## config.mk

```make
export PLATFORM = asap7
export DESIGN_NAME = fifo_write_arbiter
export DESIGN_NICKNAME = d
export VERILOG_FILES = /design/src/rtl/fifo_write_arbiter_pkg.sv /design/src/rtl/fifo_write_arbiter_rr_pick.sv /design/src/rtl/fifo_write_arbiter.sv
export SDC_FILE = /design/constraint.sdc
export NUM_CORES = 1
export LEC_CHECK = 0
export ABC_AREA = 1
export BUFFER_PORTS_ARGS = -buffer_cell BUFx2_ASAP7_75t_R
export CAP_MARGIN = 20
export CELL_PAD_IN_SITES_DETAIL_PLACEMENT = 2
export CELL_PAD_IN_SITES_GLOBAL_PLACEMENT = 2
export CORE_ASPECT_RATIO = 1.75
export CORE_UTILIZATION = 36
export CORNER = TC
export CTS_CLUSTER_SIZE = 30
export DETAILED_ROUTE_END_ITERATION = 10
export PLACE_DENSITY = 0.94
export SYNTH_ARGS = -nofsm -noshare
export SYNTH_HDL_FRONTEND = slang
export SYNTH_SLANG_ARGS = --single-unit
export TNS_END_PERCENT = 20
```

## constraint.sdc

```tcl
# times in ps, capacitances in fF
create_clock -name write_clk -period 880 [get_ports write_clk]
set_input_delay 88 -clock write_clk [delete_from_list [all_inputs] [get_ports write_clk]]
set_output_delay 88 -clock write_clk [all_outputs]
set_load 1 [all_outputs]
```

## src/rtl/fifo_write_arbiter_pkg.sv

```systemverilog
// Shared types and defaults for the FIFO write-port arbiter and its round-robin helper.
package fifo_arb_pkg;

    typedef enum logic {
        IDLE  = 1'b0,
        BURST = 1'b1
    } state_e;

    localparam int DEF_NUM_REQ   = 4;
    localparam int DEF_DATA_W    = 8;
    localparam int DEF_MAX_BURST = 4;

    // Round-robin successor of ptr, wrapping at num_req.
    function automatic logic [2:0] next_rr(input logic [2:0] ptr, input int num_req);
        if (int'(ptr) >= num_req - 1) begin
            return 3'd0;
        end
        return ptr + 3'd1;
    endfunction

endpackage

```

## src/rtl/fifo_write_arbiter_rr_pick.sv

```systemverilog
// Rotating priority encoder: first set request at or after rr_ptr_i, wrapping at N.
module rr_pick #(
    parameter int N = 4
) (
    input  logic [N-1:0] req_i,
    input  logic [2:0]   rr_ptr_i,
    output logic         valid_o,
    output logic [2:0]   index_o
);

    always_comb begin
        int cand;
        valid_o = 1'b0;
        index_o = '0;
        cand    = 0;
        // Walk from the farthest offset back so the nearest set request wins.
        for (int k = N - 1; k >= 0; k--) begin
            cand = int'(rr_ptr_i) + k;
            if (cand >= N) begin
                cand = cand - N;
            end
            for (int j = 0; j < N; j++) begin
                if (req_i[j] && (j == cand)) begin
                    valid_o = 1'b1;
                    index_o = 3'(j);
                end
            end
        end
    end

endmodule

```

## src/rtl/fifo_write_arbiter.sv

```systemverilog
// Round-robin, burst-bounded arbiter sharing the async FIFO write port among NUM_REQ producers.
module fifo_write_arbiter
    import fifo_arb_pkg::*;
#(
    parameter int NUM_REQ   = DEF_NUM_REQ,
    parameter int DATA_W    = DEF_DATA_W,
    parameter int MAX_BURST = DEF_MAX_BURST,
    parameter int CNT_W     = 16
) (
    input  logic                      write_clk,
    input  logic                      reset,
    input  logic [NUM_REQ-1:0]        req,
    input  logic [NUM_REQ*DATA_W-1:0] req_data,
    input  logic                      mem_full,
    output logic [NUM_REQ-1:0]        grant,
    output logic                      fifo_write_en,
    output logic [DATA_W-1:0]         fifo_data,
    output logic [2:0]                owner,
    output logic                      busy,
    output logic [CNT_W-1:0]          word_count
);

    state_e            state_q, state_d;
    logic [2:0]        rr_ptr_q, rr_ptr_d;
    logic [2:0]        owner_q, owner_d;
    logic [3:0]        burst_cnt_q, burst_cnt_d;
    logic [CNT_W-1:0]  word_count_q, word_count_d;

    logic              pick_valid;
    logic [2:0]        pick_idx;
    logic              req_owner;
    logic              grant_vld;
    logic [2:0]        grant_idx;

    rr_pick #(.N(NUM_REQ)) u_rr_pick (
        .req_i    (req),
        .rr_ptr_i (rr_ptr_q),
        .valid_o  (pick_valid),
        .index_o  (pick_idx)
    );

    always_comb begin
        req_owner = 1'b0;
        for (int i = 0; i < NUM_REQ; i++) begin
            if (owner_q == 3'(i)) begin
                req_owner = req[i];
            end
        end
    end

    // Handshake: a word moves when grant[i] is high at a rising edge; there is no
    // ready back to the producer other than grant, and mem_full suppresses every grant.
    always_comb begin
        state_d     = state_q;
        rr_ptr_d    = rr_ptr_q;
        owner_d     = owner_q;
        burst_cnt_d = burst_cnt_q;
        grant_vld   = 1'b0;
        grant_idx   = '0;
        // Outputs stay quiet while reset is asserted, even before any clock edge.
        if (reset) begin
            case (state_q)
                IDLE: begin
                    if (!mem_full && pick_valid) begin
                        grant_vld   = 1'b1;
                        grant_idx   = pick_idx;
                        owner_d     = pick_idx;
                        burst_cnt_d = 4'd1;
                        if (MAX_BURST == 1) begin
                            rr_ptr_d = next_rr(pick_idx, NUM_REQ);
                        end else begin
                            state_d = BURST;
                        end
                    end
                end
                BURST: begin
                    if (!req_owner) begin
                        state_d  = IDLE;
                        rr_ptr_d = next_rr(owner_q, NUM_REQ);
                    end else if (!mem_full) begin
                        grant_vld   = 1'b1;
                        grant_idx   = owner_q;
                        burst_cnt_d = burst_cnt_q + 4'd1;
                        if (burst_cnt_q + 4'd1 == 4'(MAX_BURST)) begin
                            state_d  = IDLE;
                            rr_ptr_d = next_rr(owner_q, NUM_REQ);
                        end
                    end
                end
                default: state_d = IDLE;
            endcase
        end
        word_count_d = word_count_q + CNT_W'(grant_vld);
    end

    always_comb begin
        grant     = '0;
        fifo_data = '0;
        for (int i = 0; i < NUM_REQ; i++) begin
            if (grant_vld && (grant_idx == 3'(i))) begin
                grant[i]  = 1'b1;
                fifo_data = req_data[i*DATA_W +: DATA_W];
            end
        end
    end

    assign fifo_write_en = grant_vld;
    assign owner         = owner_q;
    assign busy          = (state_q == BURST);
    assign word_count    = word_count_q;

    always_ff @(posedge write_clk or negedge reset) begin
        if (!reset) begin
            state_q      <= IDLE;
            rr_ptr_q     <= '0;
            owner_q      <= '0;
            burst_cnt_q  <= '0;
            word_count_q <= '0;
        end else begin
            state_q      <= state_d;
            rr_ptr_q     <= rr_ptr_d;
            owner_q      <= owner_d;
            burst_cnt_q  <= burst_cnt_d;
            word_count_q <= word_count_d;
        end
    end

endmodule

```

## asap7_excerpts/config.mk

```make
# Excerpt of asap7/config.mk
# A value set with ?= is a default, which the design's own settings replace.
export DONT_USE_CELLS          = *x1p*_ASAP7* *xp*_ASAP7*
export DONT_USE_CELLS          += SDF* ICG*
export IO_PLACER_H             ?= M4
export IO_PLACER_V             ?= M5
export PLACE_DENSITY ?= 0.60
export MIN_ROUTING_LAYER       ?= M2
export MIN_CLK_ROUTING_LAYER   ?= M4
export MAX_ROUTING_LAYER       ?= M7
```

## asap7_excerpts/tech.lef

```lef
# Excerpt of asap7/lef/asap7_tech_1x_201209.lef
LAYER M1
  TYPE ROUTING ;
  DIRECTION VERTICAL ;
  PITCH 0.036 ;
  WIDTH 0.018 ;
END M1
LAYER M2
  TYPE ROUTING ;
  DIRECTION HORIZONTAL ;
  WIDTH 0.018 ;
  PITCH 0.045 0.036 ;
END M2
LAYER M3
  TYPE ROUTING ;
  DIRECTION VERTICAL ;
  PITCH 0.036 ;
  WIDTH 0.018 ;
END M3
LAYER M4
  TYPE ROUTING ;
  DIRECTION HORIZONTAL ;
  PITCH 0.048 ;
  WIDTH 0.024 ;
END M4
LAYER M5
  TYPE ROUTING ;
  DIRECTION VERTICAL ;
  PITCH 0.048 ;
  WIDTH 0.024 ;
END M5
LAYER M6
  TYPE ROUTING ;
  DIRECTION HORIZONTAL ;
  PITCH 0.064 ;
  WIDTH 0.032 ;
END M6
LAYER M7
  TYPE ROUTING ;
  DIRECTION VERTICAL ;
  PITCH 0.064 ;
  WIDTH 0.032 ;
  TYPE ROUTING ;
  DIRECTION VERTICAL ;
END M7
# Excerpt of asap7/lef/asap7sc7p5t_28_R_1x_220121a.lef
SITE asap7sc7p5t
  CLASS CORE ;
  SIZE 0.054 BY 0.270 ;
END asap7sc7p5t
```

## asap7_excerpts/setRC.tcl

```tcl
# Excerpt of asap7/setRC.tcl
# Resistance in kohm and capacitance in fF, per um of wire. Final timing uses extracted values instead.
set_layer_rc -layer M2 -resistance 4.62311E-02 -capacitance 1.84542E-01
set_layer_rc -layer M3 -resistance 3.63251E-02 -capacitance 1.53955E-01
set_layer_rc -layer M4 -resistance 2.03083E-02 -capacitance 1.89434E-01
set_layer_rc -layer M5 -resistance 1.93005E-02 -capacitance 1.71593E-01
set_layer_rc -layer M6 -resistance 1.18619E-02 -capacitance 1.76146E-01
set_layer_rc -layer M7 -resistance 1.25311E-02 -capacitance 1.47030E-01
set_wire_rc -signal -resistance 3.23151E-02 -capacitance 1.73323E-01
set_wire_rc -clock -resistance 5.13971E-02 -capacitance 1.44549E-01
```

## asap7_excerpts/cells.lib

```liberty
/* Excerpt of the cell library that the flow read, with its values unchanged. It holds, for a
   selection of cell families, the type with the most instances after synthesis (run 1). Some cells
   of the worst setup path after synthesis (run 1) are included. Delay tables are given for some
   arcs of that path. Further tables are examples, with their first few index points only. All files
   have the units and conditions of the first. Other cells, attributes and tables are omitted. */
/* asap7/lib/NLDM/asap7sc7p5t_INVBUF_RVT_TT_nldm_220122.lib.gz */
library (asap7sc7p5t_INVBUF_RVT_TT_nldm_211120) {
  delay_model : table_lookup;
  capacitive_load_unit (1,ff);
  leakage_power_unit : "1pW";
  time_unit : "1ps";
  voltage_unit : "1V";
  nom_temperature : 25;
  nom_voltage : 0.7;
  operating_conditions (PVT_0P7V_25C) {
    process : 1;
    temperature : 25;
    voltage : 0.7;
  }
  lu_table_template (delay_template_7x7_x1) {
    variable_1 : input_net_transition;
    variable_2 : total_output_net_capacitance;
  }
  cell (BUFx2_ASAP7_75t_R) {
    area : 0.0729;
    pin (Y) {
      direction : output;
      function : "A";
      timing () {
        related_pin : "A";
        timing_sense : positive_unate;
        timing_type : combinational;
        cell_fall (delay_template_7x7_x1) {
          index_1 ("5, 10, 20, 40, 80, 160, 320");
          index_2 ("1.44, 2.88, 5.76, 11.52, 23.04, 46.08, 92.16");
          values ( \
            "18.469, 21.5177, 26.7805, 36.4587, 55.2937, 92.8053, 167.651", \
            "20.1543, 23.2247, 28.4881, 38.1668, 57.0363, 94.5265, 169.396", \
            "23.8343, 26.8191, 32.0155, 41.7962, 60.6564, 98.2173, 173.081", \
            "30.2713, 33.4216, 38.7057, 48.4234, 67.1997, 104.667, 179.54", \
            "39.1506, 42.5447, 48.1008, 57.9234, 76.8625, 114.324, 189.127", \
            "51.4428, 55.2048, 61.1634, 71.2342, 90.1515, 127.804, 202.553", \
            "67.8243, 72.1925, 78.8022, 89.4095, 108.375, 145.638, 220.33" \
          );
        }
      }
    }
    pin (A) {
      direction : input;
      capacitance : 0.534279;
    }
  }
  cell (INVx1_ASAP7_75t_R) {
    area : 0.04374;
    leakage_power () {
      value : 51.1588;
    }
    pin (Y) {
      direction : output;
      function : "!A";
    }
    pin (A) {
      direction : input;
      capacitance : 0.619928;
    }
  }
}
/* asap7/lib/NLDM/asap7sc7p5t_SEQ_RVT_TT_nldm_220123.lib */
library (asap7sc7p5t_SEQ_RVT_TT_nldm_220123) {
  power_lut_template (passive_power_template_7x1) {
    variable_1 : input_transition_time;
  }
  cell (DFFASRHQNx1_ASAP7_75t_R) {
    area : 0.37908;
    leakage_power () {
      value : 288.555;
    }
    pin (QN) {
      direction : output;
      function : "IQN";
    }
    pin (CLK) {
      direction : input;
      capacitance : 0.462899;
      internal_power () {
        when : "(!D * !RESETN * !SETN * !QN)";
        rise_power (passive_power_template_7x1) {
          index_1 ("5, 10, 20");
          values ( \
            "0.267014, 0.264108, 0.259228" \
          );
        }
      }
    }
    pin (D) {
      direction : input;
      capacitance : 0.561679;
    }
    pin (RESETN) {
      direction : input;
      capacitance : 0.73979;
    }
    pin (SETN) {
      direction : input;
      capacitance : 1.07945;
    }
    ff (IQN,IQNN) {
      clear : "!SETN";
      clocked_on : "CLK";
      next_state : "!D";
      preset : "!RESETN";
    }
  }
}
/* asap7/lib/NLDM/asap7sc7p5t_SIMPLE_RVT_TT_nldm_211120.lib.gz */
library (asap7sc7p5t_SIMPLE_RVT_TT_nldm_211120) {
  lu_table_template (delay_template_7x7_x1) {
    variable_1 : input_net_transition;
    variable_2 : total_output_net_capacitance;
  }
  power_lut_template (power_template_7x7_x1) {
    variable_1 : input_transition_time;
    variable_2 : total_output_net_capacitance;
  }
  cell (AND2x2_ASAP7_75t_R) {
    area : 0.08748;
    pin (Y) {
      direction : output;
      function : "(A * B)";
      timing () {
        related_pin : "B";
        timing_sense : positive_unate;
        timing_type : combinational;
        cell_rise (delay_template_7x7_x1) {
          index_1 ("5, 10, 20, 40, 80, 160, 320");
          index_2 ("1.44, 2.88, 5.76, 11.52, 23.04, 46.08, 92.16");
          values ( \
            "19.3874, 22.9997, 29.2926, 41.028, 63.9819, 109.645, 200.823", \
            "21.042, 24.6474, 30.9179, 42.684, 65.5665, 111.298, 202.421", \
            "24.0901, 27.6689, 33.958, 45.7099, 68.6626, 114.338, 205.529", \
            "29.1856, 32.8519, 39.2134, 50.9233, 73.883, 119.549, 210.757", \
            "35.9253, 39.6315, 46.0417, 57.8838, 80.9535, 126.654, 217.862", \
            "44.7857, 48.6958, 55.1477, 66.9493, 90.0904, 136.087, 227.247", \
            "55.5272, 59.9823, 66.7524, 78.5316, 101.355, 147.208, 238.648" \
          );
        }
      }
    }
    pin (A) {
      direction : input;
      capacitance : 0.483326;
    }
    pin (B) {
      direction : input;
      capacitance : 0.526322;
    }
  }
  cell (NAND2x1_ASAP7_75t_R) {
    area : 0.08748;
    leakage_power () {
      value : 91.2355;
    }
    pin (Y) {
      direction : output;
      function : "(!A) + (!B)";
    }
    pin (A) {
      direction : input;
      capacitance : 0.990183;
    }
    pin (B) {
      direction : input;
      capacitance : 0.990331;
    }
  }
  cell (NAND2x2_ASAP7_75t_R) {
    area : 0.1458;
    pin (Y) {
      direction : output;
      function : "(!A) + (!B)";
      timing () {
        related_pin : "B";
        timing_sense : negative_unate;
        timing_type : combinational;
        cell_fall (delay_template_7x7_x1) {
          index_1 ("5, 10, 20, 40, 80, 160, 320");
          index_2 ("1.44, 2.88, 5.76, 11.52, 23.04, 46.08, 92.16");
          values ( \
            "6.6907, 8.81824, 12.998, 21.2762, 37.8452, 70.8431, 136.907", \
            "8.28015, 10.4692, 14.6821, 22.9604, 39.4887, 72.4821, 138.552", \
            "10.3667, 13.2746, 17.8812, 26.0806, 42.7069, 75.7396, 141.691", \
            "13.0418, 17.0663, 23.338, 32.9277, 49.4609, 82.2981, 148.243", \
            "16.1875, 21.5632, 30.1308, 43.3229, 62.8955, 95.7651, 161.889", \
            "19.5109, 26.8865, 38.7054, 56.6255, 83.0097, 122.877, 189.065", \
            "21.7025, 32.0302, 47.9906, 72.6383, 109.152, 162.403, 242.43" \
          );
        }
      }
    }
    pin (A) {
      direction : input;
      capacitance : 1.92205;
    }
    pin (B) {
      direction : input;
      capacitance : 2.03952;
    }
  }
  cell (NOR2x1_ASAP7_75t_R) {
    area : 0.08748;
    leakage_power () {
      value : 82.0628;
    }
    pin (Y) {
      direction : output;
      function : "(!A * !B)";
      internal_power () {
        related_pin : "B";
        rise_power (power_template_7x7_x1) {
          index_1 ("5, 10");
          index_2 ("0.72, 1.44");
          values ( \
            "0.228081, 0.232551", \
            "0.22085, 0.227728" \
          );
        }
      }
    }
    pin (A) {
      direction : input;
      capacitance : 1.00136;
    }
    pin (B) {
      direction : input;
      capacitance : 1.01718;
    }
  }
}
```

==> Word level (Yosys, flattened, before mapping) <==
Index checks and enable logic that the tools add are counted.
{ "op_classes": {"n_addsub": 10, "order_cmp": 5, "n_eq_ne": 24, "n_mux": 80, "n_reduce_logical": 31, "bitwise": 1} }
{ "ops": {"columns": ["op", "n"], "rows": [
  ["equality test 3 x 32 -> 1 bit, first input constant", 8],
  ["equality test 2 x 32 -> 1 bit, first input constant", 4],
  ["logical NOT 32 bit", 4],
  ["2-to-1 mux 32 bit", 4],
  [">= comparator 32 x 4 -> 1 bit, second input constant", 3],
  ["subtractor 32 x 4 -> 32 bit, second input constant", 3],
  ["2-to-1 mux 1 bit", 41],
  ["2-to-1 mux 8 bit", 4],
  ["2-to-1 mux 3 bit", 10],
  ["2-to-1 mux 2 bit", 14],
  ["logical AND 1 bit", 21],
  ["adder 16 x 1 -> 16 bit", 1],
  ["equality test 3 x 2 -> 1 bit, second input constant", 4],
  ["2-to-1 mux 4 bit", 3],
  ["adder 3 x 2 -> 4 bit, second input constant", 2],
  ["one-hot mux 4 bit (2 select lines)", 1],
  ["AND reduction 4 bit", 2],
  ["equality test 3 x 1 -> 1 bit, second input constant", 2],
  ["logical NOT 3 bit", 2],
  ["!= test 2 bit, second input constant", 3],
  ["one-hot mux 3 bit (2 select lines)", 1],
  ["adder 3 x 1 -> 4 bit, second input constant", 1],
  ["adder 4 x 1 -> 4 bit, second input constant", 1],
  ["equality test 4 x 3 -> 1 bit, second input constant", 1],
  ["other kinds (9)", 11]
]} }
{ "totals": {"register_bits": 27} }

==> Longest topological paths before layout <==
Gate-level depths: netlist (run 1).
{ "logic_depth": {"word_depth": 31, "mapped_depth": 15} }

==> Hierarchy <==
Synthesis (run 1) repeated with hierarchy kept, for this count alone.
{ "hier_totals": {"cells_unflattened": 258, "area_unflattened_um2": 32.324} }
{ "modules_own_cells": {"columns": ["module", "instances", "area_per_inst_um2", "cells_per_inst"], "rows": [
  ["fifo_write_arbiter", 1, 27.235, 204],
  ["rr_pick", 1, 5.088, 54]
]} }

==> Worst setup path before layout (run 1) <==
Ideal clock, no wire load.
{ "synth_path": {"path_kind": "input to output", "from": "input req[3]", "to": "output fifo_data[0]", "stages": 15, "t_required_ps": 792.0, "t_arrival_ps": 375.2, "setup_slack_ps": 416.8, "cell_sequence": "BUFx2 -> NAND3x1 -> AND2x2 -> OAI21x1 -> AOI21x1 -> OAI21x1 -> NAND2x1 -> AND2x2 -> OAI21x1 -> AOI21x1 -> BUFx6f -> BUFx4f -> NOR3x1 -> NOR2x1 -> NAND2x2"} }
{ "synth_between": {"elab_chain_cells": 24, "word_cells_on_any_way": 52, "cone_classes": "eq/ne: 3; mux: 39; reduce/logical: 10"} }
{ "synth_rtl": {"columns": ["item", "line_no", "text"], "rows": [
  ["start: declaration", "fifo_write_arbiter.sv:12", "input logic [NUM_REQ-1:0] req,"],
  ["logical AND 1 bit", "fifo_write_arbiter_rr_pick.sv:23", "if (req_i[j] && (j == cand)) begin"],
  ["2-to-1 mux 1 bit (13 in series)", "fifo_write_arbiter_rr_pick.sv:23", null],
  ["logical AND 1 bit", "fifo_write_arbiter.sv:64", "if (!mem_full && pick_valid) begin"],
  ["2-to-1 mux 3 bit", "fifo_write_arbiter.sv:64", null],
  ["one-hot mux 3 bit (2 select lines)", "fifo_write_arbiter.sv:62", "case (state_q)"],
  ["2-to-1 mux 3 bit", "fifo_write_arbiter.sv:61", "if (reset) begin"],
  ["logical NOT 3 bit", "fifo_write_arbiter.sv:100", "if (grant_vld && (grant_idx == 3'(i))) begin"],
  ["logical AND 1 bit", "fifo_write_arbiter.sv:100", null],
  ["2-to-1 mux 8 bit (3 in series)", "fifo_write_arbiter.sv:100", null],
  ["2-to-1 mux 8 bit *", "fifo_write_arbiter.sv:100", null],
  ["end: declaration", "fifo_write_arbiter.sv:17", "output logic [DATA_W-1:0] fifo_data,"]
]} }
Mark *: on every way between the ends. The rest lies on a longest branch, timed or not.

==> Worst setup path after layout (run 1) <==
{ "layout_path": {"from": "register rr_ptr_q[1]", "to": "output fifo_data[0]"} }
{ "layout_between": {"elab_chain_cells": 31, "word_cells_on_any_way": 97, "cone_classes": "add/sub: 7; order compare: 4; eq/ne: 15; mux: 45; reduce/logical: 26"} }
{ "layout_rtl": {"columns": ["item", "line_no", "text"], "rows": [
  ["start: declaration", "fifo_write_arbiter.sv:24", "logic [2:0] rr_ptr_q, rr_ptr_d;"],
  ["start signal: assignment", "fifo_write_arbiter.sv:121", "rr_ptr_q <= rr_ptr_d;"],
  ["adder 3 x 2 -> 4 bit", "fifo_write_arbiter_rr_pick.sv:18", "cand = int'(rr_ptr_i) + k;"],
  ["subtractor 32 x 4 -> 32 bit / >= comparator 32 x 4 -> 1 bit (equally long branches)", "fifo_write_arbiter_rr_pick.sv:20, fifo_write_arbiter_rr_pick.sv:19", null],
  ["2-to-1 mux 32 bit", "fifo_write_arbiter_rr_pick.sv:19", "if (cand >= N) begin"],
  ["logical NOT 32 bit", "fifo_write_arbiter_rr_pick.sv:23", null],
  ["logical AND 1 bit", "fifo_write_arbiter_rr_pick.sv:23", null],
  ["2-to-1 mux 1 bit (16 in series)", "fifo_write_arbiter_rr_pick.sv:23", null],
  ["logical AND 1 bit", "fifo_write_arbiter.sv:64", null],
  ["2-to-1 mux 3 bit", "fifo_write_arbiter.sv:64", null],
  ["one-hot mux 3 bit (2 select lines)", "fifo_write_arbiter.sv:62", null],
  ["2-to-1 mux 3 bit", "fifo_write_arbiter.sv:61", null],
  ["logical NOT 3 bit", "fifo_write_arbiter.sv:100", null],
  ["logical AND 1 bit", "fifo_write_arbiter.sv:100", null],
  ["2-to-1 mux 8 bit (3 in series)", "fifo_write_arbiter.sv:100", null],
  ["2-to-1 mux 8 bit *", "fifo_write_arbiter.sv:100", null]
]} }
Marked as above.

==> The excerpt's cells in the synthesized netlist (run 1) <==
{ "synth_cell_usage": {"columns": ["cell", "n", "area_um2"], "rows": [
  ["INVx1", 64, 2.799],
  ["NOR2x1", 45, 3.937],
  ["DFFASRHQNx1", 25, 9.477],
  ["NAND2x1", 22, 1.925],
  ["NAND2x2", 14, 2.041],
  ["BUFx2", 7, 0.510],
  ["AND2x2", 4, 0.350],
  ["types not in the excerpt (25)", 104, 14.303],
  ["total", 285, 35.342]
]} }

==> Slew, load and delay along the worst setup path after synthesis (run 1) <==
Ideal clock, no wire load.
{ "synth_path_start": {"path_kind": "input to output", "input_arrival_ps": 88.0} }
{ "synth_arcs": {"columns": ["cell", "arc", "edges", "in_slew_ps", "fanout", "output_load_fF", "cell_delay_ps"], "rows": [
  ["BUFx2", "A to Y", "fall to fall", 0.0, 5, 7.78, 28.5],
  ["NAND3x1", "A to Y", "fall to rise", 30.2, 2, 1.52, 21.5],
  ["AND2x2", "B to Y", "rise to rise", 26.5, 1, 0.95, 24.5],
  ["OAI21x1", "A2 to Y", "rise to fall", 10.1, 1, 0.96, 9.9],
  ["AOI21x1", "A2 to Y", "fall to rise", 15.1, 1, 0.95, 13.9],
  ["OAI21x1", "A2 to Y", "rise to fall", 17.3, 1, 0.99, 11.5],
  ["NAND2x1", "B to Y", "fall to rise", 17.3, 1, 0.53, 11.5],
  ["AND2x2", "B to Y", "rise to rise", 13.7, 1, 0.95, 21.0],
  ["OAI21x1", "A2 to Y", "rise to fall", 10.1, 2, 1.51, 11.5],
  ["AOI21x1", "A2 to Y", "fall to rise", 17.6, 2, 3.24, 23.6],
  ["BUFx6f", "A to Y", "rise to rise", 35.5, 10, 13.57, 31.8],
  ["BUFx4f", "A to Y", "rise to rise", 24.6, 10, 12.56, 33.0],
  ["NOR3x1", "A to Y", "rise to fall", 31.6, 1, 1.00, 16.8],
  ["NOR2x1", "A to Y", "fall to rise", 18.1, 1, 2.04, 18.6],
  ["NAND2x2", "B to Y", "rise to fall", 23.9, 1, 1.00, 9.9]
]} }
{ "synth_path_end": {"t_arrival_ps": 375.2, "t_required_ps": 792.0, "setup_slack_ps": 416.8} }

==> results of run 1 <==
logic make-up (layout without fill, tap and decap cells):
kind of cell,after synthesis,count (layout)
simple gates,134,134
buf+inv,82,145
xor+xnor,17,17
compound gates,25,25
other cells,2,26
flops,25,25
worst paths after layout:
| check | startpoint | slack (ps) | endpoint |
|---|---|---|---|
| min in group write_clk | word_count[11] | 60 | word_count[11] |
| max reg2reg | rr_ptr_q[1] | 386 | word_count[14] |
| max in group asynchronous | reset | 804 | word_count[14] |
| min | reset | 46 | word_count[4] |
| min reg2reg | word_count[11] | 60 | word_count[11] |
| max | rr_ptr_q[1] | 174 | fifo_data[0] |
cell type report:
type / count / area (um^2)
clock buffer: 3 / 0.306
timing repair buffer: 71 / 5.19
inverter: 70 / 3.28
tap: 96 / 2.80
tie: 26 / 1.14
fill: 666 / 53.4
multi-input combinational: 176 / 20.9
clock inverter: 1 / 0.0875
sequential: 25 / 9.48
where the power goes:
group / internal (mW) / switching [mW] / leakage, nW
sequential: 0.0455 / 0.0210 / 4.26
clock: 0.00680 / 0.0112 / 0.460
combinational: 0.0623 / 0.0801 / 25.3
sequential cells by signal (all words and copies together) (netlist names):
signal and flops:
word_count 16, owner 2, burst_cnt_q 4, busy 1
rr_ptr_q 2
cells in the final DEF, fill, tap and decap left out, types with 2 or more instances in the layout:
| cell type | n |
|---|---|
| BUFx2 | 70 |
| INVx1 | 64 |
| NOR2x1 | 45 |
| DFFASRHQNx1 | 25 |
| TIEHIx1 | 25 |
| NAND2x1 | 22 |
| NOR3x1 | 19 |
| XOR2x2 | 16 |
| NAND2x2 | 14 |
| AO21x1 | 11 |
| OAI21x1 | 8 |
| NAND3x1 | 8 |
| OR3x1 | 7 |
| AND3x1 | 5 |
| NOR2x2 | 4 |
| AND2x2 | 4 |
| AOI21x1 | 4 |
| NAND3x2 | 3 |
| INVx2 | 3 |
| BUFx4 | 3 |
| INVx4 | 2 |
worst max-delay path, cell delays in order (launching register included):
cell,delay (ps)
DFFASRHQNx1,126
INVx1,56
NAND3x1,37
NAND2x1,19
NOR2x1,15
NAND2x1,12
OAI21x1,35
INVx3,24
NAND2x2,21
OAI21x1,69
NAND2x2,70
NOR2x1,25
NOR2x1,20
NAND2x2,10
BUFx2,20
metrics by stage:
stage | power (mW) | instances | hold slack (ps)
after floorplan | 0.189 | 309 | 56.1
after global placement | 0.208 | 464 | 57.9
after detailed placement | 0.212 | 464 | 60.2
after CTS | 0.230 | 468 | 47.6
after global routing | 0.238 | 468 | 48.0
final | 0.227 | 468 | 46.2
routing by layer:
| metal | vias to the layer above | part of all wire | track usage |
|---|---|---|---|
| M1 | 989 | - | - |
| M6 | 0 | 0 | 0 |
| M4 | 44 | 0.053 | 0.0157 |
| M3 | 105 | 0.59 | 0.184 |
| M2 | 1306 | 0.29 | 0.125 |
| M5 | 0 | 0.069 | 0.0393 |
| M7 | - | 0 | 0 |
==> impl_metrics.yaml, run 1 <==
job:
  maxCapViolCount: 0
clocking:
  clockBufferDepth: 2
  clkTransAtPathRegs_ps: 28
  clk-insertion-delay-late_ps: 56
  postCtsSetupRepairBufs: 0
  root_buffer: "BUFx4"
  tritoncts: "done"
  ctsHoldBuffers: 0
  cts-htree-levels: 1
  cts_resized: 0
  cts_inserted_buffers: 3
  cts.sinks: 25
layout:
  fin_area_um2: 43.2
  finalCoreUtilization: 0.447
  layout.nets: 412
  diodes: 0
  areaGrowthSynthToFinish_pct: 22.3
  drive_gt1_frac: 0.336
synthesis:
  synth_area_leaders: "DFFASRHQNx1, NOR2x1, NOR3x1, INVx1, XOR2x2"
  yosys.area_share.simple: 0.441
  synth_top_area_cell: "DFFASRHQNx1"
  synth_comb_area_leader: "simple AND/OR/NAND/NOR gates"
  seq_area_frac_synth: 0.268
  syn_area_um2: 35.3
  ys.flop_type: "DFFASRHQNx1"
  synth.distinct_cells: 32
  synth_common_cells: "INVx1, NOR2x1, DFFASRHQNx1, NAND2x1, NOR3x1"
  synthAdderAreaFrac: 0
  synthXorXnorAreaFrac: 0.0771
  yosysMostFrequentCell: "INVx1"
  synth_cells: 285
  synth_area_per_cell_um2: 0.124
  ys.warnings.count: 1
  synth-compound-area-share: 0.0738
  synth_seq_cells: 25
  synth_top_area_share: 0.268
  async_flop_share: 1.00
detailed_routing:
  route.detailed.drc: 0
  drt_iter0_drc: 14
  dr_wl_m4_um: 44
  vias: 2444
  wl_per_cell_um: 1.77
  ant_nets: 0
  avgViaCountPerCell: 5.22
  wl_m3_um: 486
  m2_length_um: 241
  first_pass_iters: 2
  drt-total-wl_um: 829
critical_path:
  worst_r2r_path_depth: 12
  critPathLaunchType: "register"
  cp.arrival_ps: 618
  endpoint_kind: "output port"
  worstSetupPathType: "register to output port"
  required_ps: 792
  cp_max_fo: 12
timing:
  final_max_slew_viol_count: 0
  period_needed_ps: 706
  rsz0062_at_grt: "false"
  hold_viol: 0
  fmax_ghz: 1.42
  tightest_slew_ps: 190
  finalCritPeriodShare: 0.803
  fin_ws_ps: 174
  fin_tns_setup_ps: 0
  finClkSkew_ps: 3.94
  max_slew_margin: 0.407
  setup_viol: 0
die:
  pin_count: 72
  rows: 48
  initial_core_util: 0.366
  die_height_um: 15.1
  die_x_um: 9.49
  die_area_um2: 143
  core_um2: 96.6
status:
  status: "finished clean"
grt:
  grt_pass1_vias: 2740
  grt_max_degree: 29
  grt.total_usage: 0.0761
  grt_pass1_wl_mm: 1.35
  grt.overflow.total: 0
placement:
  place_area_um2: 42.8
  place_congestion: 0.542
  port_buffers: 70
  pre_cts_slack_ps: 233
  dpl.hpwl_um: 738
power:
  p_per_area_mw_per_mm2: 5250
  p_leak_nw: 30.0
  vdd_drop_max_mv: 0.829
min_path:
  hold_class: "primary input to async pin"
No activity file was read; power rests on OpenSTA's default activity.
==> run 2, diff against run 1 <==
CORE_UTILIZATION = 34   (was 36)
PLACE_DENSITY = 0.9   (was 0.94)
clock period = 680 ps   (was 880 ps; I/O delays follow)
==> impl_metrics.yaml, run 2 (synthesis gave the netlist of run 1 again) <==
critical_path:
  required_ps: 612
  crit_start: "rr_ptr_q[1]"
  worst_r2r_path_depth: 12
  cp_max_fo: 12
  critPathLaunchType: "register"
  endpoint_kind: "output port"
  reg2reg_slack_ps: 214
  regToRegStartpoint: "rr_ptr_q[1]"
  cp.arrival_ps: 585
  worstSetupPathType: "register to output port"
  r2r-end: "word_count[13]"
detailed_routing:
  drt_iter0_drc: 28
  first_pass_iters: 3
  wl_per_cell_um: 1.79
  wl_m3_um: 497
  drt-total-wl_um: 848
  avgViaCountPerCell: 5.23
  ant_nets: 0
  m2_length_um: 238
  vias: 2478
  dr_wl_m4_um: 36
  route.detailed.drc: 0
layout:
  layoutNonFillerInstCount: 474
  largest_reg_flops: 16
  mostFrequentLayoutCells: "BUFx2, INVx1, NOR2x1"
  layout.nets: 416
  final_common_cell: "BUFx2"
  areaGrowthSynthToFinish_pct: 23.9
  drive_gt1_frac: 0.343
  diodes: 0
  fillCellCount: 699
clocking:
  cts.sinks: 25
  clkTransAtPathRegs_ps: 25
  ctsHoldBuffers: 0
  tritoncts: "done"
  clockBufferDepth: 2
  cts-htree-levels: 1
  cts_resized: 0
  cts_inserted_buffers: 3
  root_buffer: "BUFx4"
  clk-insertion-delay-late_ps: 54
die:
  core_um2: 101
  pin_count: 72
  die_height_um: 15.5
  die_x_um: 9.71
  rows: 49
  initial_core_util: 0.348
  die_area_um2: 150
timing:
  tightest_slew_ps: 190
  final_max_slew_viol_count: 0
  setup_viol: 0
  fin_tns_setup_ps: 0
  hold_ws_ps: 28.4
  rsz0062_at_grt: "false"
  max_slew_margin: 0.406
  fmax_ghz: 1.53
  finClkSkew_ps: 2.70
  hold_viol: 0
  period_needed_ps: 653
  finalCritPeriodShare: 0.961
power:
  p_per_area_mw_per_mm2: 6950
  clock_power_share: 0.090
  power_frac_comb: 0.650
  internal_power_uw: 158
  p_switching_uw: 146
  p_leak_nw: 30.7
  vdd_drop_max_mv: 1.07
  sw_frac_of_total: 0.480
  totalPowerFinal_uw: 304
  power_frac_seq: 0.260
grt:
  grt.total_usage: 0.0699
  grt_pass1_wl_mm: 1.34
  grt_pass1_vias: 2752
  grt.overflow.total: 0
  grt_max_degree: 29
placement:
  port_buffers: 70
  dp.cells: 467
  place_congestion: 0.534
  dpl.hpwl_um: 742
job:
  maxCapViolCount: 0
min_path:
  hold_class: "primary input to async pin"
status:
  status: "finished clean"
==> run 2: cell count changes in the layout (fill, tap and decap cells not counted) <==
cell / change
BUFx3: +3
INVx4: -1
BUFx6f: +1
BUFx10: +1
==> run 2: final cells by class <==
class                   instances  area (um^2)  share of cell area
multi-input cells             176         20.9               0.478
flip-flops and latches         25         9.48               0.216
repair buffers                 75         5.60               0.128
inverters                      70         3.28              0.0749
well taps                      98         2.86              0.0652
tie cells                      26         1.14              0.0260
clock buffers                   4        0.510              0.0117
==> run 2: metal layers <==
| metal | track usage | share of wire |
|---|---|---|
| M7 | 0 | 0 |
| M3 | 0.174 | 0.59 |
| M2 | 0.105 | 0.28 |
| M4 | 0.0130 | 0.042 |
| M5 | 0.0421 | 0.088 |
| M6 | 0 | 0 |
==> run 2: timing repair <==
item                                    4_1_cts  5_1_grt
setup buffers                                 0        3
endpoints found under the hold margin         0        0
endpoints found under the setup margin        0        8
==> run 2: worst max-delay path: stages (launching register included) <==
cell and delay (ps):
DFFASRHQNx1 103, INVx1 48, NAND3x1 35, NAND2x1 18, NOR2x1 15, NAND2x1 11, OAI21x1 35, INVx3 23
NAND2x2 21, OAI21x1 70, NAND2x2 68, NOR2x1 26, NOR2x1 21, NAND2x2 9, BUFx2 20
==> run 2: power groups by stage <==
stage	combinational, mW	clock, mW	sequential [mW]
CTS	0.191	0.0278	0.0845
global placement	0.186	0	0.0844
floorplan	0.172	0	0.0727
detailed placement	0.190	0	0.0856
global route	0.208	0.0289	0.0804
finish	0.198	0.0273	0.0792
==> run 2: how the worst max path moves through the flow <==
stage | end | slack, ps | depth (start not counted)
finish | fifo_data[3] | 27 | 14
floorplan | fifo_data[0] | 250 | 15
global placement | fifo_data[1] | 92 | 14
global route | fifo_data[7] | 2 | 14
CTS | fifo_data[3] | 11 | 14
detailed placement | fifo_data[3] | 75 | 14
==> run 2: stage by stage <==
stage	utilization	setup WS (ps)	instance area [um^2]
floorplan	-	250	36.4
global placement	0.424	91.9	43.0
detailed placement	0.424	74.7	43.0
CTS	0.429	11.2	43.5
global route	0.432	2.37	43.8
finish	0.432	26.8	43.8
==> run 3, diff against run 2 <==
==> constraint.sdc (replaced) <==
# times in ps, capacitances in fF
create_clock -name write_clk -period 680 [get_ports write_clk]
set_input_delay 170 -clock write_clk [delete_from_list [all_inputs] [get_ports write_clk]]
set_output_delay 170 -clock write_clk [all_outputs]
set_load 1 [all_outputs]
==> impl_metrics.yaml, run 3 (synthesis gave the netlist of run 1 again) <==
layout:
  largest_reg_flops: 16
  mostFrequentLayoutCells: "BUFx2, INVx1, NOR2x1"
  drive_gt1_frac: 0.357
  layout.nets: 424
  final_common_cell: "BUFx2"
  areaGrowthSynthToFinish_pct: 25.7
  diodes: 0
placement:
  port_buffers: 70
  dpl.hpwl_um: 743
  pre_cts_slack_ps: 8.73
  place_congestion: 0.529
die:
  initial_core_util: 0.348
  pin_count: 72
  core_um2: 101
  die_area_um2: 150
  rows: 49
  die_x_um: 9.71
  die_height_um: 15.5
critical_path:
  cpPeakStageDelay_ps: 44
  required_ps: 510
  critPathMostFrequentCell: "OAI21x1"
  worstSetupPathType: "primary input to output port"
  critPathLaunchType: "primary input"
  crit_slowest_cell: "BUFx6f"
  crit_cells: 15
  crit_buf_inv: 3
  cpLargestDelayFamily: "simple AND/OR/NAND/NOR gates"
  r2r-end: "word_count[14]"
  crit_start: "req[3]"
  worst_r2r_path_depth: 13
  cp.arrival_ps: 494
  crit_chain: "BUFx2 -> NAND3x1 -> AND2x2 -> OAI21x1 -> AOI21x1 -> OAI21x1 -> NAND2x1 -> AND2x2 -> OAI21x1 -> AOI21x1 -> BUFx6f -> NOR3x1 -> NOR2x1 -> NAND2x2 -> BUFx2"
  cp_max_fo: 17
  reg2reg_slack_ps: 236
  endpoint_kind: "output port"
  regToRegStartpoint: "rr_ptr_q[1]"
clocking:
  cts_resized: 0
  cts.sinks: 25
  clkTransAtPathRegs_ps: 25
  ctsHoldBuffers: 0
  clk-insertion-delay-late_ps: 54
  cts_inserted_buffers: 3
  tritoncts: "done"
  postCtsSetupRepairBufs: 0
  cts-htree-levels: 1
  root_buffer: "BUFx4"
  clockBufferDepth: 2
power:
  p_per_area_mw_per_mm2: 6860
  totalPowerFinal_uw: 305
  p_switching_uw: 146
  sw_frac_of_total: 0.480
  power_frac_seq: 0.258
  power_frac_comb: 0.669
  p_leak_nw: 31.9
  vdd_drop_max_mv: 1.52
  clock_power_share: 0.073
  internal_power_uw: 158
timing:
  max_slew_margin: 0.743
  fin_ws_ps: 15.9
  hold_ws_ps: 59.2
  fin_tns_setup_ps: 0
  final_max_slew_viol_count: 0
  tightest_slew_ps: 82.2
  period_needed_ps: 664
  setup_viol: 0
  rsz0062_at_grt: "false"
  hold_viol: 0
  finalCritPeriodShare: 0.977
  finClkSkew_ps: 3.23
  fmax_ghz: 1.51
min_path:
  min_to: "word_count[11]"
  hold_class: "register to register"
  hold_path_depth: 1
  min_from: "word_count[11]"
grt:
  grt_pass1_wl_mm: 1.32
  grt.total_usage: 0.0684
  grt_pass1_vias: 2739
  grt.overflow.total: 0
  grt_max_degree: 18
detailed_routing:
  wl_m3_um: 479
  route.detailed.drc: 0
  m2_length_um: 239
  ant_nets: 0
  drt_iter0_drc: 29
  dr_wl_m4_um: 44
  vias: 2503
  avgViaCountPerCell: 5.19
  wl_per_cell_um: 1.72
  first_pass_iters: 3
  drt-total-wl_um: 830
job:
  maxCapViolCount: 0
status:
  status: "finished clean"
[run 3: changes by cell type in the layout (fill, tap and decap cells not counted)]
cell    delta
BUFx6f     +1
BUFx3      +7
BUFx2      +1
BUFx10     -1
[run 3: how the worst max path moves through the flow]
stage,slack [ps],to
floorplan,53,fifo_data[0]
global placement,15,fifo_data[5]
detailed placement,9,fifo_data[5]
CTS,0.3,fifo_data[6]
global route,2,fifo_data[6]
finish,16,fifo_data[3]
[run 3: area by class of cell]
type	count	area, um^2
timing repair buffer	83	6.36
clock buffer	4	0.379
tap	98	2.86
inverter	70	3.28
multi-input combinational	176	20.9
tie	26	1.14
sequential	25	9.48
fill	685	57.0
[run 3: worst reg2reg max path: cells and delay by family, from the launching register on]
| kind | cells | stage delay [ps] |
|---|---|---|
| AO/OA/AOI/OAI | 2 | 45 |
| XOR/XNOR | 1 | 37 |
| buffers and inverters | 2 | 72 |
| AND/OR/NAND/NOR | 8 | 189 |
| flip-flops | 1 | 88 |
[run 3: per-stage QoR]
step | area (um^2) | util | instances
after floorplan | 36.4 | - | 309
after global placement | 43.4 | 0.428 | 471
after detailed placement | 43.4 | 0.428 | 471
after CTS | 43.8 | 0.432 | 475
after global routing | 44.4 | 0.438 | 482
final | 44.4 | 0.438 | 482
[run 3: power by group through the flow]
stage,registers (mW),clock network (mW),logic [mW]
final,0.0788,0.0222,0.204
after global routing,0.0802,0.0238,0.215
after CTS,0.0805,0.0225,0.197
after detailed placement,0.0818,0,0.196
after global placement,0.0811,0,0.193
after floorplan,0.0727,0,0.172
[run 3: metal layers]
| metal | global-route usage | up-vias | share of wire |
|---|---|---|---|
| M7 | 0 | - | 0 |
| M6 | 0 | 0 | 0 |
| M5 | 0.0377 | 0 | 0.080 |
| M4 | 0.0172 | 52 | 0.053 |
| M3 | 0.168 | 108 | 0.58 |
| M2 | 0.104 | 1330 | 0.29 |
| M1 | - | 1013 | - |
